This run uses the ASAP7 PDK with modified .lib files. The gates' delay, capacitance and power values were changed, so the results differ from those of the original ASAP7. The other PDK files (.lef, .gds, wire RC) are unchanged.

<file path="config.mk">
export PLATFORM = asap7
export DESIGN_NAME = uart_tx_fifo
export DESIGN_NICKNAME = d
export VERILOG_FILES = /design/src/rtl/uart_tx_fifo.sv
export SDC_FILE = /design/constraint.sdc
export NUM_CORES = 1
export LEC_CHECK = 0
export ABC_AREA = 1
export BUFFER_PORTS_ARGS = -buffer_cell BUFx3_ASAP7_75t_R
export CORE_MARGIN = 1
export CORE_UTILIZATION = 60
export CORNER = TC
export DETAILED_ROUTE_END_ITERATION = 8
export PLACE_DENSITY = 0.8
export SETUP_SLACK_MARGIN = 30.0
export SLEW_MARGIN = 30
export SYNTH_ARGS = -nofsm -noshare
export SYNTH_HDL_FRONTEND = slang
export SYNTH_SLANG_ARGS = --single-unit
export TC_NLDM_LIB_FILES = /design/modified/asap7sc7p5t_AO_RVT_TT_nldm_211120.lib /design/modified/asap7sc7p5t_INVBUF_RVT_TT_nldm_220122.lib /design/modified/asap7sc7p5t_OA_RVT_TT_nldm_211120.lib /design/modified/asap7sc7p5t_SIMPLE_RVT_TT_nldm_211120.lib /design/modified/asap7sc7p5t_SEQ_RVT_TT_nldm_220123.lib
export TNS_END_PERCENT = 1
</file>
<file path="constraint.sdc">
# times in ps, capacitances in fF
create_clock -name clk -period 940 [get_ports clk]
set_input_delay 235 -clock clk [delete_from_list [all_inputs] [get_ports clk]]
set_output_delay 235 -clock clk [all_outputs]
set_load 1 [all_outputs]
</file>
<file path="src/rtl/uart_tx_fifo.sv">
// 8N1 UART transmitter fed by a small byte FIFO; frames go out LSB first with no
// idle gap between queued bytes.
module uart_tx_fifo #(
    parameter int CLK_FREQ   = 100_000_000,
    parameter int BAUD       = 115200,
    parameter int BIT_CYCLES = CLK_FREQ / BAUD,
    parameter int FIFO_DEPTH = 4
) (
    input  logic                          clk,
    input  logic                          rst,
    input  logic [7:0]                    i_data,
    input  logic                          i_valid,
    output logic                          o_ready,
    output logic                          o_tx,
    output logic                          o_busy,
    output logic [$clog2(FIFO_DEPTH):0]   o_count
);

    localparam int PW = $clog2(FIFO_DEPTH);
    localparam int CW = PW + 1;
    localparam int BW = (BIT_CYCLES > 1) ? $clog2(BIT_CYCLES) : 1;

    localparam logic [CW-1:0] FULL     = CW'(FIFO_DEPTH);
    localparam logic [BW-1:0] BAUD_END = BW'(BIT_CYCLES - 1);

    localparam logic [1:0] S_IDLE  = 2'd0;
    localparam logic [1:0] S_START = 2'd1;
    localparam logic [1:0] S_DATA  = 2'd2;
    localparam logic [1:0] S_STOP  = 2'd3;

    // Handshake: a byte is taken on any rising edge where i_valid && o_ready.
    logic [7:0]    mem [FIFO_DEPTH];
    logic [PW-1:0] wr_ptr;
    logic [PW-1:0] rd_ptr;
    logic [CW-1:0] count;

    logic [1:0]    state;
    logic [BW-1:0] baud_cnt;
    logic [2:0]    bit_idx;
    logic [7:0]    shift;
    logic          tx;

    logic push;
    logic pop;
    logic baud_tick;

    assign o_ready   = (count != FULL);
    assign push      = i_valid && o_ready;
    assign baud_tick = (baud_cnt == BAUD_END);
    // The FIFO is drained only from IDLE or at the very end of a stop bit.
    assign pop       = (count != '0) &&
                       ((state == S_IDLE) || ((state == S_STOP) && baud_tick));

    assign o_tx    = tx;
    assign o_count = count;
    assign o_busy  = (state != S_IDLE) || (count != '0);

    always_ff @(posedge clk) begin
        if (push) begin
            mem[wr_ptr] <= i_data;
        end
    end

    always_ff @(posedge clk) begin
        if (rst) begin
            wr_ptr <= '0;
            rd_ptr <= '0;
            count  <= '0;
        end else begin
            if (push) begin
                wr_ptr <= wr_ptr + 1'b1;
            end
            if (pop) begin
                rd_ptr <= rd_ptr + 1'b1;
            end
            if (push && !pop) begin
                count <= count + 1'b1;
            end else if (pop && !push) begin
                count <= count - 1'b1;
            end
        end
    end

    always_ff @(posedge clk) begin
        if (rst) begin
            baud_cnt <= '0;
        end else if ((state == S_IDLE) || baud_tick) begin
            baud_cnt <= '0;
        end else begin
            baud_cnt <= baud_cnt + 1'b1;
        end
    end

    always_ff @(posedge clk) begin
        if (rst) begin
            state   <= S_IDLE;
            tx      <= 1'b1;
            bit_idx <= '0;
            shift   <= '0;
        end else begin
            case (state)
                S_IDLE: begin
                    tx <= 1'b1;
                    if (pop) begin
                        shift <= mem[rd_ptr];
                        state <= S_START;
                        tx    <= 1'b0;
                    end
                end
                S_START: begin
                    if (baud_tick) begin
                        state   <= S_DATA;
                        bit_idx <= '0;
                        tx      <= shift[0];
                    end
                end
                S_DATA: begin
                    if (baud_tick) begin
                        shift <= {1'b0, shift[7:1]};
                        if (bit_idx == 3'd7) begin
                            state <= S_STOP;
                            tx    <= 1'b1;
                        end else begin
                            bit_idx <= bit_idx + 3'd1;
                            tx      <= shift[1];
                        end
                    end
                end
                S_STOP: begin
                    if (baud_tick) begin
                        if (pop) begin
                            shift <= mem[rd_ptr];
                            state <= S_START;
                            tx    <= 1'b0;
                        end else begin
                            state <= S_IDLE;
                        end
                    end
                end
                default: begin
                    state <= S_IDLE;
                    tx    <= 1'b1;
                end
            endcase
        end
    end

endmodule
</file>
<file path="asap7_excerpts/config.mk">
# Excerpt of asap7/config.mk
# A value set with ?= is a default, which the design's own settings replace.
export DONT_USE_CELLS          = *x1p*_ASAP7* *xp*_ASAP7*
export DONT_USE_CELLS          += SDF* ICG*
export IO_PLACER_H             ?= M4
export IO_PLACER_V             ?= M5
export MIN_ROUTING_LAYER       ?= M2
export MIN_CLK_ROUTING_LAYER   ?= M4
export MAX_ROUTING_LAYER       ?= M7
</file>
<file path="asap7_excerpts/tech.lef">
# Excerpt of asap7/lef/asap7_tech_1x_201209.lef
LAYER M2
  TYPE ROUTING ;
  DIRECTION HORIZONTAL ;
  WIDTH 0.018 ;
  PITCH 0.045 0.036 ;
END M2
LAYER M3
  TYPE ROUTING ;
  DIRECTION VERTICAL ;
  PITCH 0.036 ;
  WIDTH 0.018 ;
END M3
LAYER M4
  TYPE ROUTING ;
  DIRECTION HORIZONTAL ;
  PITCH 0.048 ;
  WIDTH 0.024 ;
END M4
LAYER M5
  TYPE ROUTING ;
  DIRECTION VERTICAL ;
  PITCH 0.048 ;
  WIDTH 0.024 ;
END M5
LAYER M6
  TYPE ROUTING ;
  DIRECTION HORIZONTAL ;
  PITCH 0.064 ;
  WIDTH 0.032 ;
END M6
LAYER M7
  TYPE ROUTING ;
  DIRECTION VERTICAL ;
  PITCH 0.064 ;
  WIDTH 0.032 ;
  TYPE ROUTING ;
  DIRECTION VERTICAL ;
END M7
# Excerpt of asap7/lef/asap7sc7p5t_28_R_1x_220121a.lef
SITE asap7sc7p5t
  CLASS CORE ;
  SIZE 0.054 BY 0.270 ;
END asap7sc7p5t
</file>
<file path="asap7_excerpts/setRC.tcl">
# Excerpt of asap7/setRC.tcl
# kohm/um and fF/um, for estimates until the routed wires are extracted.
set_layer_rc -layer M2 -resistance 4.62311E-02 -capacitance 1.84542E-01
set_layer_rc -layer M3 -resistance 3.63251E-02 -capacitance 1.53955E-01
set_layer_rc -layer M4 -resistance 2.03083E-02 -capacitance 1.89434E-01
set_layer_rc -layer M5 -resistance 1.93005E-02 -capacitance 1.71593E-01
set_layer_rc -layer M6 -resistance 1.18619E-02 -capacitance 1.76146E-01
set_layer_rc -layer M7 -resistance 1.25311E-02 -capacitance 1.47030E-01
set_wire_rc -signal -resistance 3.23151E-02 -capacitance 1.73323E-01
set_wire_rc -clock -resistance 5.13971E-02 -capacitance 1.44549E-01
</file>
<file path="asap7_excerpts/modified/cells.lib">
/* modified .lib: these are not the original PDK's values */
/* Excerpt of the modified library that the flow read. It holds, for a selection of cell families,
   the type with the most total area after synthesis of the first run. Some cells of the worst setup
   path after synthesis of the first run are included. Delay tables are given for some arcs of that
   path, cut to the rows and columns near its slews and loads. Further tables are examples, with
   their first few index points only. Units and nominal conditions, the same in each file, are given
   once. Other cells, attributes and tables are omitted. */
/* /design/modified/asap7sc7p5t_AO_RVT_TT_nldm_211120.lib (modified) */
library (asap7sc7p5t_AO_RVT_TT_nldm_211120) {
  delay_model : table_lookup;
  capacitive_load_unit (1,ff);
  leakage_power_unit : "1pW";
  time_unit : "1ps";
  voltage_unit : "1V";
  nom_voltage : 0.7;
  lu_table_template (delay_template_7x7_x1) {
    variable_1 : input_net_transition;
    variable_2 : total_output_net_capacitance;
  }
  cell (AO21x1_ASAP7_75t_R) {
    area : 0.08748;
    leakage_power () {
      value : 166.226;
    }
    pin (Y) {
      direction : output;
      function : "(A1 * A2) + (B)";
      timing () {
        related_pin : "A1";
        timing_sense : positive_unate;
        timing_type : combinational;
        cell_rise (delay_template_7x7_x1) {
          index_1 ("5, 10, 20");
          index_2 ("0.72, 1.44, 2.88");
          values ( \
            "23.3916, 27.9828, 36.3254", \
            "24.9459, 29.5349, 37.8699", \
            "27.801, 32.3948, 40.7467" \
          );
        }
      }
    }
    pin (A1) {
      direction : input;
      capacitance : 0.639429;
      rise_capacitance : 0.639429;
      fall_capacitance : 0.629601;
    }
    pin (A2) {
      direction : input;
      capacitance : 0.655523;
      rise_capacitance : 0.655523;
      fall_capacitance : 0.655051;
    }
    pin (B) {
      direction : input;
      capacitance : 0.656348;
      rise_capacitance : 0.649186;
      fall_capacitance : 0.656348;
    }
  }
}
/* /design/modified/asap7sc7p5t_INVBUF_RVT_TT_nldm_220122.lib (modified) */
library (asap7sc7p5t_INVBUF_RVT_TT_nldm_211120) {
  lu_table_template (delay_template_7x7_x1) {
    variable_1 : input_net_transition;
    variable_2 : total_output_net_capacitance;
  }
  cell (BUFx12f_ASAP7_75t_R) {
    area : 0.26244;
    leakage_power () {
      value : 720.32;
    }
    pin (Y) {
      direction : output;
      function : "A";
      timing () {
        related_pin : "A";
        timing_sense : positive_unate;
        timing_type : combinational;
        cell_rise (delay_template_7x7_x1) {
          index_1 ("5, 10");
          index_2 ("5.76, 11.52");
          values ( \
            "15.0343, 17.5974", \
            "16.7914, 19.3515" \
          );
        }
      }
    }
    pin (A) {
      direction : input;
      capacitance : 2.88174;
      rise_capacitance : 2.88174;
      fall_capacitance : 2.87993;
    }
  }
  cell (INVx1_ASAP7_75t_R) {
    area : 0.04374;
    leakage_power () {
      value : 41.4386;
    }
    pin (Y) {
      direction : output;
      function : "!A";
      timing () {
        related_pin : "A";
        timing_sense : negative_unate;
        timing_type : combinational;
        cell_rise (delay_template_7x7_x1) {
          index_1 ("5, 10");
          index_2 ("0.72, 1.44, 2.88");
          values ( \
            "8.01229, 11.4158, 18.0676", \
            "10.0913, 13.4744, 20.083" \
          );
        }
      }
    }
    pin (A) {
      direction : input;
      capacitance : 0.849301;
      rise_capacitance : 0.849301;
      fall_capacitance : 0.848916;
    }
  }
}
/* /design/modified/asap7sc7p5t_OA_RVT_TT_nldm_211120.lib (modified) */
library (asap7sc7p5t_OA_RVT_TT_nldm_211120) {
  lu_table_template (delay_template_7x7_x1) {
    variable_1 : input_net_transition;
    variable_2 : total_output_net_capacitance;
  }
  power_lut_template (power_template_7x7_x1) {
    variable_1 : input_transition_time;
    variable_2 : total_output_net_capacitance;
  }
  cell (OA21x2_ASAP7_75t_R) {
    area : 0.10206;
    leakage_power () {
      value : 248.951;
    }
    pin (Y) {
      direction : output;
      function : "(A1 * B) + (A2 * B)";
      timing () {
        related_pin : "A1";
        timing_sense : positive_unate;
        timing_type : combinational;
        cell_rise (delay_template_7x7_x1) {
          index_1 ("5, 10, 20");
          index_2 ("1.44, 2.88");
          values ( \
            "19.1418, 22.4886", \
            "20.522, 23.8665", \
            "23.526, 26.8198" \
          );
        }
      }
      internal_power () {
        related_pin : "B";
        when : "(!A1 * A2)";
        rise_power (power_template_7x7_x1) {
          index_1 ("5, 10");
          index_2 ("1.44, 2.88");
          values ( \
            "0.226554, 0.237502", \
            "0.221724, 0.232342" \
          );
        }
      }
    }
    pin (A1) {
      direction : input;
      capacitance : 0.610152;
      rise_capacitance : 0.601859;
      fall_capacitance : 0.610152;
    }
    pin (A2) {
      direction : input;
      capacitance : 0.64338;
      rise_capacitance : 0.642316;
      fall_capacitance : 0.64338;
    }
    pin (B) {
      direction : input;
      capacitance : 0.629919;
      rise_capacitance : 0.629919;
      fall_capacitance : 0.621622;
    }
  }
}
/* /design/modified/asap7sc7p5t_SIMPLE_RVT_TT_nldm_211120.lib (modified) */
library (asap7sc7p5t_SIMPLE_RVT_TT_nldm_211120) {
  lu_table_template (delay_template_7x7_x1) {
    variable_1 : input_net_transition;
    variable_2 : total_output_net_capacitance;
  }
  power_lut_template (power_template_7x7_x1) {
    variable_1 : input_transition_time;
    variable_2 : total_output_net_capacitance;
  }
  cell (AND2x2_ASAP7_75t_R) {
    area : 0.08748;
    leakage_power () {
      value : 166.262;
    }
    pin (Y) {
      direction : output;
      function : "(A * B)";
      timing () {
        related_pin : "A";
        timing_sense : positive_unate;
        timing_type : combinational;
        cell_rise (delay_template_7x7_x1) {
          index_1 ("5, 10");
          index_2 ("1.44, 2.88");
          values ( \
            "26.2929, 31.1413", \
            "27.9319, 32.7657" \
          );
        }
      }
    }
    pin (A) {
      direction : input;
      capacitance : 0.526825;
      rise_capacitance : 0.526825;
      fall_capacitance : 0.512412;
    }
    pin (B) {
      direction : input;
      capacitance : 0.573691;
      rise_capacitance : 0.573367;
      fall_capacitance : 0.573691;
    }
  }
  cell (NAND2x1_ASAP7_75t_R) {
    area : 0.08748;
    leakage_power () {
      value : 152.363;
    }
    pin (Y) {
      direction : output;
      function : "(!A) + (!B)";
    }
    pin (A) {
      direction : input;
      capacitance : 1.01989;
      rise_capacitance : 1.01989;
      fall_capacitance : 0.98259;
    }
    pin (B) {
      direction : input;
      capacitance : 1.02004;
      rise_capacitance : 1.01851;
      fall_capacitance : 1.02004;
    }
  }
  cell (NAND2x2_ASAP7_75t_R) {
    area : 0.1458;
    pin (Y) {
      direction : output;
      function : "(!A) + (!B)";
      timing () {
        related_pin : "A";
        timing_sense : negative_unate;
        timing_type : combinational;
        cell_rise (delay_template_7x7_x1) {
          index_1 ("80, 160");
          index_2 ("2.88, 5.76, 11.52");
          values ( \
            "52.022, 65.7695, 87.476", \
            "71.8939, 90.5911, 120.795" \
          );
        }
      }
    }
    pin (A) {
      direction : input;
      capacitance : 1.97971;
      rise_capacitance : 1.97971;
      fall_capacitance : 1.90297;
    }
    pin (B) {
      direction : input;
      capacitance : 2.10071;
      rise_capacitance : 2.09928;
      fall_capacitance : 2.10071;
    }
  }
  cell (NOR2x1_ASAP7_75t_R) {
    area : 0.08748;
    leakage_power () {
      value : 124.735;
    }
    pin (Y) {
      direction : output;
      function : "(!A * !B)";
      timing () {
        related_pin : "A";
        timing_sense : negative_unate;
        timing_type : combinational;
        cell_rise (delay_template_7x7_x1) {
          index_1 ("5, 10, 20");
          index_2 ("0.72, 1.44, 2.88");
          values ( \
            "9.02126, 11.7484, 17.1208", \
            "10.4828, 13.2314, 18.6318", \
            "12.8032, 15.8618, 21.2911" \
          );
        }
      }
      internal_power () {
        related_pin : "B";
        rise_power (power_template_7x7_x1) {
          index_1 ("5, 10, 20");
          index_2 ("0.72, 1.44, 2.88");
          values ( \
            "0.250889, 0.255806, 0.259339", \
            "0.242935, 0.250501, 0.2526", \
            "0.237474, 0.241505, 0.245984" \
          );
        }
      }
    }
    pin (A) {
      direction : input;
      capacitance : 1.30177;
      rise_capacitance : 1.25287;
      fall_capacitance : 1.30177;
    }
    pin (B) {
      direction : input;
      capacitance : 1.32233;
      rise_capacitance : 1.32233;
      fall_capacitance : 1.31912;
    }
  }
  cell (OR3x1_ASAP7_75t_R) {
    area : 0.08748;
    leakage_power () {
      value : 109.653;
    }
    pin (Y) {
      direction : output;
      function : "(A) + (B) + (C)";
      timing () {
        related_pin : "B";
        timing_sense : positive_unate;
        timing_type : combinational;
        cell_rise (delay_template_7x7_x1) {
          index_1 ("40, 80, 160");
          index_2 ("1.44, 2.88, 5.76");
          values ( \
            "23.2817, 28.5994, 38.9552", \
            "28.2994, 33.601, 43.9244", \
            "34.8366, 40.1657, 50.5007" \
          );
        }
      }
    }
    pin (A) {
      direction : input;
      capacitance : 0.751216;
      rise_capacitance : 0.751216;
      fall_capacitance : 0.748553;
    }
    pin (B) {
      direction : input;
      capacitance : 0.702389;
      rise_capacitance : 0.688014;
      fall_capacitance : 0.702389;
    }
    pin (C) {
      direction : input;
      capacitance : 0.702752;
      rise_capacitance : 0.687036;
      fall_capacitance : 0.702752;
    }
  }
}
/* /design/modified/asap7sc7p5t_SEQ_RVT_TT_nldm_220123.lib (modified) */
library (asap7sc7p5t_SEQ_RVT_TT_nldm_220123) {
  lu_table_template (delay_template_7x7) {
    variable_1 : input_net_transition;
    variable_2 : total_output_net_capacitance;
  }
  power_lut_template (passive_power_template_7x1) {
    variable_1 : input_transition_time;
  }
  cell (DFFHQNx1_ASAP7_75t_R) {
    area : 0.2916;
    leakage_power () {
      value : 321.632;
    }
    pin (QN) {
      direction : output;
      function : "IQN";
      timing () {
        related_pin : "CLK";
        timing_sense : non_unate;
        timing_type : rising_edge;
        cell_fall (delay_template_7x7) {
          index_1 ("5, 10, 20");
          index_2 ("5.76, 11.52");
          values ( \
            "103.488, 133.404", \
            "106.009, 135.918", \
            "110.757, 140.676" \
          );
        }
      }
    }
    pin (CLK) {
      direction : input;
      capacitance : 0.574431;
      rise_capacitance : 0.574105;
      fall_capacitance : 0.574431;
      internal_power () {
        when : "(!D * !QN)";
        fall_power (passive_power_template_7x1) {
          index_1 ("5, 10, 20");
          values ( \
            "0.791895, 0.787159, 0.779018" \
          );
        }
      }
    }
    pin (D) {
      direction : input;
      capacitance : 0.676175;
      rise_capacitance : 0.676175;
      fall_capacitance : 0.672404;
    }
    ff (IQN,IQNN) {
      clocked_on : "CLK";
      next_state : "!D";
    }
  }
}
</file>
Results with the modified .lib:
# The excerpt's cells in the synthesized netlist of the first run
# synth_cells_by_type
cell_type,count,total_area_um2
DFFHQNx1,65,18.954
OA21x2,40,4.082
NOR2x1,39,3.412
NAND2x1,38,3.324
AO21x1,33,2.887
OR3x1,24,2.100
INVx1,41,1.793
NAND2x2,8,1.166
BUFx12f,4,1.050
AND2x2,10,0.875
types not in the excerpt (21),81,9.171
total,383,48.814

# Cell delays on the worst setup path before layout of the first run
# Ideal clock, no wire load.
# synth_path_start
path_type,register to output
launch_clk_at_ps,0.0
# synth_arcs
cell_type,pins,edges,in_slew_ps,output_load_fF,arc_delay_ps
DFFHQNx1,CLK->QN,rise->fall,0.0,8.56,115.5
NAND2x2,A->Y,fall->rise,102.2,4.72,67.2
OR3x1,B->Y,rise->rise,72.8,3.12,33.6
# synth_capture
t_arrival_ps,216.2
required_ps,705.0
path_slack_ps,488.8

Results with the modified .lib:
==> flow_summary.ini, run 1 <==
[route]
drt_pre_antenna_iters = 4
drt_drc_violations_left = 0
num_vias = 3024
total_detailed_routing_wirelength_um = 705
wl_per_cell_um = 1.51
ant_nets = 0
m3RoutedLength_um = 322
vias_per_cell = 6.46
dr_wl_m4_um = 49
drt_iter0_drcs = 83
wl_m2_um = 312

[layout]
fillCellCount = 427
utilization = 0.644
layout.cell_area.non_filler_um2 = 51.4
total_inserted_antenna_cells = 0
multi_input_comb_area_um2 = 25.3
layout.nets = 409
share_of_layout_cells_above_drive_strength_1 = 0.296
regArea_um2 = 19.0
areaGrowthSynthToFinish_pct = 5.32

[sta]
finalWorstPathRequiredPeriod_ps = 594
timing.final.crit_share = 0.632
rsz0062_at_grt = no
fin_setup_tns_ps = 0
final-hold-violation-count = 0
hold-worst-slack_ps = 85.3
timing.fmax_ghz = 1.68
slew_headroom = 0.417
max_slew.worst_pin.slew_ps = 186
setup_viol = 0
timing.clock.skew_ps = 7.25
final-max-slew-violation-count = 0

[floorplan]
dieHeight_um = 11.0
std_cell_rows = 33
start_util = 0.611
floorplan.die_area_um2 = 121
core_area_um2 = 79.9
num_io_pins = 17
die-width_um = 11.0

[power]
p_per_area_nw_per_um2 = 9360
static-leakage-power_nw = 56.0
irDropWorstVdd_v = 0.00221

[worst_hold_path]
worst_hold_startpoint = o_tx$_SDFFE_PP1P_
hold_path_cells = 2
min_path_type = register to register
worstHoldEndpoint = o_tx$_SDFFE_PP1P_

[setup_path]
setup.worst_path.end_class = primary output
worstPathMaxFanout = 12
crit_path_start_kind = register
worstSetupPathType = register to primary output
critical_path_startpoint = state[1]$_SDFFE_PP0P_
worst_ep_arrival_time_ps = 359
cp.required_ps = 705
r2r_slack_ps = 506
r2r-start = state[1]$_SDFFE_PP0P_
ff2ff_path_depth = 9

[synthesis]
synth_largest_type_area_fraction = 0.388
synth_most_common_cell = DFFHQNx1
synthesis.area_per_instance_um2 = 0.127
synth_async_sr_flop_share = 0
proportion_of_synthesized_chip_area_in_sequential_cells = 0.388
synth.distinct_cells = 31
synthTopCellsByArea = DFFHQNx1, OA21x2, NOR2x1
yosys.area_share.simple = 0.276
largest_family_of_logic_cells_by_synthesized_area = simple AND/OR/NAND/NOR gates
synth_compound_gate_area_share = 0.242
synth_area_leader_cell = DFFHQNx1
yosys.area_share.xor_xnor = 0
post_synth_most_frequent_cells = DFFHQNx1, INVx1, OA21x2
number_of_instances_in_the_synthesized_netlist = 383
synth.ff_latch_count = 65
mapped_nets = 394
synth_cell_area_um2 = 48.8
synth-warning-count = 1
post_synth_fa_ha_maj_area_fraction = 0
synth_ff_type = DFFHQNx1

[global_routing]
grt_usage = 0.0773
overflow = 0
maximum_number_of_pins_on_one_net_before_global_route_repair = 18
grt_first_pass_wirelength_mm = 1.25
grt_pass1_vias = 2901

[run]
max_cap_viol = 0

[cts]
cts_num_sinks = 65
clock_tree.htree_level_count = 3
clk-insertion-delay-late_ps = 67
cts.reportedPaths.clkPinSlew_ps = 34
cts_max_path_buffers = 2
cts_tree = built
postCtsResizedCells = 0
cts_buffers = 9
cts-root-buf = BUFx2
postCtsHoldBufs = 0
cts_setup_buffers = 0

[placement]
place.detailed.hpwl_um = 514
place.gp.congestion = 0.561
placement.io_buffers = 16
dpl-instance-area_um2 = 50.0

[run_status]
outcome = completed
## how the worst max path moves through the flow
| stage | endpoint | slack (ps) | depth (start not counted) |
|---|---|---|---|
| after global routing | o_busy | 330 | 3 |
| after CTS | o_busy | 347 | 3 |
| after global placement | o_busy | 431 | 3 |
| final | o_busy | 346 | 3 |
| after floorplan | o_busy | 489 | 2 |
| after detailed placement | o_busy | 429 | 3 |
## logic make-up after synthesis
group / count (synthesis)
AO/OA/AOI/OAI: 112
buffers and inverters: 63
flip-flops: 65
AND/OR/NAND/NOR: 143
## routing by layer
metal / track usage / part of all wire / vias up
M4: 0.0187 / 0.070 / 25
M7: 0 / 0 / -
M3: 0.140 / 0.46 / 113
M5: 0.0280 / 0.030 / 0
M6: 0 / 0 / 0
M1: - / - / 1285
M2: 0.193 / 0.44 / 1601
## flip-flops by register name, indices dropped and copies added (netlist names), named ones only
| name | count |
|---|---|
| shift | 8 |
| state | 2 |
| mem | 32 |
| wr_ptr | 2 |
| o_tx | 1 |
| baud_cnt | 10 |
| rd_ptr | 2 |
| bit_idx | 3 |
| o_count | 3 |
## final cells by class
class / instances / area share
Multi-Input combinational cell: 255 / 0.492
Sequential cell: 65 / 0.369
Inverter: 47 / 0.0442
Tap cell: 66 / 0.0374
Timing Repair Buffer: 20 / 0.0352
Clock buffer: 12 / 0.0187
Clock inverter: 3 / 0.00369
## critical path: stages, from the launching register on
cell and delay, ps:
DFFHQNx1 155, NAND2x2 78, OR3x1 37, BUFx3 23
## where the power goes
part	total [mW]	switching, mW	internal (mW)	leakage, nW
Sequential	0.215	0.0281	0.187	20.4
Combinational	0.208	0.0969	0.111	34.6
Clock	0.0585	0.0330	0.0255	0.985
Total	0.481	0.158	0.323	56.0
## cell usage in the layout (no fill, tap or decap), types with 2 or more instances in the layout
cell type  count
BUFx2         10
AND3x1         9
OR2x2          5
AOI21x1        2
OR3x1         24
DFFHQNx1      65
NAND2x1       38
BUFx4f         4
OR3x2          2
AO21x2         2
NOR3x1         4
OA21x2        40
OA31x2         2
OA211x2        7
AO21x1        33
INVx4          3
AOI211x1       2
NOR2x1        39
BUFx3         18
INVx2          4
OAI21x1       24
AND2x2        10
INVx1         41
NAND2x2        8
## stage by stage
stage               total power, mW  cells  setup WS, ps
floorplan                     0.414    383           489
global placement              0.424    449           431
detailed placement            0.429    451           429
CTS                           0.482    466           347
global route                  0.496    468           330
finish                        0.481    468           346
No activity file was read; power rests on OpenSTA's default activity.
==> run 2, diff against run 1 <==
clock period = 620 ps   (was 940 ps; I/O delays follow)
Results with the modified .lib:
==> run 2 against run 1 <==
Worst setup slack lost 240 ps. Flip-flop and latch count unchanged. Via count increased by 1.2%. Final area rose by 0.43%. Critical path depth stayed put. Sequential share of layout area fell by 0.16 points. Register-to-register slack worse by 320 ps.
==> flow_summary.ini, run 2 (synthesis gave the netlist of run 1 again) <==
[power]
irDropWorstVdd_v = 0.00383
p_per_area_nw_per_um2 = 14400
static-leakage-power_nw = 56.3
power_uw = 745

[global_routing]
maximum_number_of_pins_on_one_net_before_global_route_repair = 20
grt_usage = 0.0775
grt_pass1_vias = 2856
grt_first_pass_wirelength_mm = 1.25
overflow = 0

[sta]
setup_viol = 0
max_slew.worst_pin.slew_ps = 188
timing.clock.skew_ps = 7.10
final-hold-violation-count = 0
hold-worst-slack_ps = 84.5
timing.fmax_ghz = 1.93
fin_setup_tns_ps = 0
slew_headroom = 0.413
rsz0062_at_grt = no
postLayoutSetupSlackWorst_ps = 102
finalWorstPathRequiredPeriod_ps = 518
timing.final.crit_share = 0.836
final-max-slew-violation-count = 0

[layout]
share_of_layout_cells_above_drive_strength_1 = 0.296
areaGrowthSynthToFinish_pct = 5.76
utilization = 0.646
largest_register_ffs = 32
fillCellCount = 449
final_non_filler_cell_total = 468
layout.nets = 408
mostFrequentLayoutCell = DFFHQNx1
layout.cell_area.non_filler_um2 = 51.6
layout_top_registers = mem x32, baud_cnt x10, shift x8
layout.cells.most_common_list = DFFHQNx1, INVx1, OA21x2, NOR2x1, NAND2x1
total_inserted_antenna_cells = 0
largest_register = mem

[floorplan]
die-width_um = 11.0
core_area_um2 = 79.9
std_cell_rows = 33
start_util = 0.611
dieHeight_um = 11.0
floorplan.die_area_um2 = 121
num_io_pins = 17

[placement]
place.gp.congestion = 0.580
place.detailed.hpwl_um = 510
dpl-instance-area_um2 = 49.9
placement.io_buffers = 16
place_worst_setup_slack_ps = 186
dp_cells = 450

[cts]
cts_setup_buffers = 0
cts-root-buf = BUFx2
cts_num_sinks = 65
postCtsResizedCells = 0
clk-insertion-delay-late_ps = 68
cts_buffers = 9
postCtsHoldBufs = 0
cts_tree = built
cts_max_path_buffers = 2
clock_tree.htree_level_count = 3
cts.reportedPaths.clkPinSlew_ps = 39

[setup_path]
setup.worst_path.end_class = primary output
worst_ep_arrival_time_ps = 363
worstSetupPathType = register to primary output
worstPathMaxFanout = 12
cp.required_ps = 465
crit_path_start_kind = register

[worst_hold_path]
min_path_type = register to register

[route]
drt_drc_violations_left = 0
drt_pre_antenna_iters = 3
drt_iter0_drcs = 62
wl_per_cell_um = 1.54
ant_nets = 0
total_detailed_routing_wirelength_um = 719
num_vias = 3060
vias_per_cell = 6.54

[run_status]
outcome = completed

[run]
max_cap_viol = 0
[run 2: cell count changes in the layout (fill, tap and decap cells not counted)]
cell,before,now
BUFx4f,4,2
BUFx16f,0,1
BUFx3,18,17
BUFx6f,0,1
INVx2,4,5
INVx3,1,0
INVx4,3,4
[run 2: final timing paths]
| path | from | endpoint | slack (ps) | cells after the start |
|---|---|---|---|---|
| worst max-delay path | state[1]$_SDFFE_PP0P_ | o_busy | 102 | 3 |
| worst min-delay path | shift[0]$_SDFFE_PP0P_ | o_tx$_SDFFE_PP1P_ | 85 | 2 |
| worst max register to register | state[1]$_SDFFE_PP0P_ | o_count[0]$_SDFFE_PP0P_ | 184 | 9 |
| worst min register to register | shift[0]$_SDFFE_PP0P_ | o_tx$_SDFFE_PP1P_ | 85 | 2 |
[run 2: power by group]
group,internal (mW),leakage (nW),switching (mW),total [mW]
sequential,0.283,20.4,0.0415,0.324
combinational,0.167,34.5,0.148,0.315
clock,0.0526,1.38,0.0529,0.106
total,0.502,56.3,0.243,0.745
[run 2: layer usage]
layer / wire, µm / track usage / up-vias / part of all wire
M7: 0 / 0 / - / 0
M6: 0 / 0 / 0 / 0
M5: 24 / 0.0334 / 0 / 0.033
M4: 48 / 0.0168 / 24 / 0.067
M3: 337 / 0.144 / 109 / 0.47
M2: 309 / 0.186 / 1643 / 0.43
M1: - / - / 1284 / -
[run 2: critical path: stages, from the launching register on]
cell and delay, ps:
DFFHQNx1 156, NAND2x2 80, OR3x1 36, BUFx3 23
[run 2: cell type report]
cell class / count / area, µm² / area share
Timing Repair Buffer: 19 / 1.75 / 0.0339
Tap cell: 66 / 1.92 / 0.0373
Sequential cell: 65 / 19.0 / 0.367
Clock buffer: 12 / 1.17 / 0.0226
Multi-Input combinational cell: 255 / 25.3 / 0.490
Clock inverter: 4 / 0.262 / 0.00508
Inverter: 47 / 2.27 / 0.0441
==> run 3, diff against run 2 <==
clock period = 530 ps   (was 620 ps; I/O delays follow)
Results with the modified .lib:
==> run 3 against run 2 <==
Combinational power is 18% higher. Hold slack worse by 16 ps. Sequential share of layout area is 0.24 points lower. Count of clock-buffer cells in the layout is 1 higher. Largest cell class unchanged.
==> flow_summary.ini, run 3 (synthesis gave the netlist of run 1 again) <==
[layout]
largest_register_ffs = 32
final_non_filler_cell_total = 469
layout.cells.most_common_list = DFFHQNx1, INVx1, OA21x2, NOR2x1, NAND2x1
areaGrowthSynthToFinish_pct = 6.45
layout.nets = 409
layout_top_registers = mem x32, baud_cnt x10, shift x8
utilization = 0.651
share_of_layout_cells_above_drive_strength_1 = 0.298
largest_register = mem
total_inserted_antenna_cells = 0
fillCellCount = 420
mostFrequentLayoutCell = DFFHQNx1

[global_routing]
grt_pass1_vias = 2971
overflow = 0
maximum_number_of_pins_on_one_net_before_global_route_repair = 20
grt_usage = 0.0807
grt.m4_usage = 0.0227
grt_most_used_layer = M2
grt_first_pass_wirelength_mm = 1.29
grt_use_m2 = 0.192
globalRoutem3Util = 0.150

[power]
p_per_area_nw_per_um2 = 17300
irDropWorstVdd_v = 0.00492
power_frac_comb = 0.414
seq_power_share = 0.423
power.share.switching = 0.322
pwr-share-clk = 0.163
netSwitchingPower_uw = 289
internal_power_uw = 608
static-leakage-power_nw = 56.9

[floorplan]
core_area_um2 = 79.9
dieHeight_um = 11.0
num_io_pins = 17
die-width_um = 11.0
floorplan.die_area_um2 = 121
std_cell_rows = 33
start_util = 0.611

[sta]
max_slew.worst_pin.slew_ps = 160
final-max-slew-violation-count = 0
timing.final.crit_share = 0.895
setup_viol = 0
rsz0062_at_grt = no
timing.fmax_ghz = 2.11
final-hold-violation-count = 0
finalWorstPathRequiredPeriod_ps = 474
slew_headroom = 0.501
fin_setup_tns_ps = 0
timing.clock.skew_ps = 7.26

[setup_path]
cp.required_ps = 398
crit_chain = NAND2x2 > OR3x1 > BUFx3
worstSetupPathType = register to primary output
setup.worst_path.end_class = primary output
worstPathMaxFanout = 6
crit_path_start_kind = register
crit_slowest_cell = DFFHQNx1
worst_ep_arrival_time_ps = 342
cpPeakStageDelay_ps = 136

[route]
wl_per_cell_um = 1.61
total_detailed_routing_wirelength_um = 753
drt_drc_violations_left = 0
vias_per_cell = 6.67
drt_pre_antenna_iters = 3
drt_iter0_drcs = 63
ant_nets = 0
num_vias = 3129

[cts]
cts_num_sinks = 65
cts_setup_buffers = 0
cts.reportedPaths.clkPinSlew_ps = 40
clk-insertion-delay-late_ps = 70
cts_tree = built
cts-root-buf = BUFx2
cts_max_path_buffers = 2
postCtsResizedCells = 0
cts_buffers = 9
clock_tree.htree_level_count = 3
postCtsHoldBufs = 0

[placement]
place.gp.congestion = 0.536
placement.io_buffers = 16
place.detailed.hpwl_um = 539
dp_cells = 453

[worst_hold_path]
min_path_type = primary input to register

[run]
max_cap_viol = 0

[run_status]
outcome = completed
run 3: cell types whose count changed in the layout (fill, tap and decap cells not counted):
cell | before | now
BUFx16f | 1 | 2
BUFx3 | 17 | 18
INVx2 | 5 | 4
INVx3 | 0 | 1
INVx4 | 4 | 3
run 3: final timing paths:
path / startpoint / end / slack, ps / cells after the start
max: state[0]$_SDFFE_PP0P_ / o_busy / 56 / 3
min: i_data[7] / mem[0][7]$_DFFE_PP_ / 69 / 2
max reg2reg: state[0]$_SDFFE_PP0P_ / o_count[0]$_SDFFE_PP0P_ / 104 / 9
min reg2reg: o_tx$_SDFFE_PP1P_ / o_tx$_SDFFE_PP1P_ / 86 / 2
run 3: power groups by stage:
| stage | clock network, mW | registers (mW) | logic (mW) |
|---|---|---|---|
| final | 0.146 | 0.380 | 0.371 |
| after global routing | 0.151 | 0.383 | 0.387 |
| after CTS | 0.146 | 0.380 | 0.372 |
| after detailed placement | 0 | 0.390 | 0.370 |
| after global placement | 0 | 0.390 | 0.366 |
| after floorplan | 0 | 0.386 | 0.349 |
run 3: per-layer routing:
layer | share of wire | wire, µm | vias up
M3 | 0.48 | 358 | 126
M5 | 0.032 | 24 | 0
M6 | 0 | 0 | 0
M4 | 0.081 | 61 | 28
M2 | 0.41 | 309 | 1689
M7 | 0 | 0 | -
M1 | - | - | 1286
run 3: area by class of cell:
| class | instances | area (µm²) | area share |
|---|---|---|---|
| Clock buffer | 13 | 1.49 | 0.0286 |
| Timing Repair Buffer | 20 | 1.84 | 0.0354 |
| Sequential cell | 65 | 19.0 | 0.365 |
| Tap cell | 66 | 1.92 | 0.0370 |
| Multi-Input combinational cell | 255 | 25.3 | 0.487 |
| Inverter | 47 | 2.27 | 0.0438 |
| Clock inverter | 3 | 0.190 | 0.00365 |
run 3: through the flow:
step / setup WS, ps / hold WS [ps] / cell area [µm²] / total power, mW
floorplan: 156 / 85.1 / 48.8 / 0.734
global placement: 123 / 87.4 / 50.0 / 0.756
detailed placement: 114 / 89.2 / 50.3 / 0.761
CTS: 57.8 / 67.5 / 52.0 / 0.898
global route: 46.3 / 63.1 / 52.0 / 0.921
finish: 55.7 / 68.7 / 52.0 / 0.897
run 3: critical path, delay by kind of cell (launching register included):
kind          cells  cell delay [ps]
flops             1              136
buf+inv           1               23
simple gates      2              113
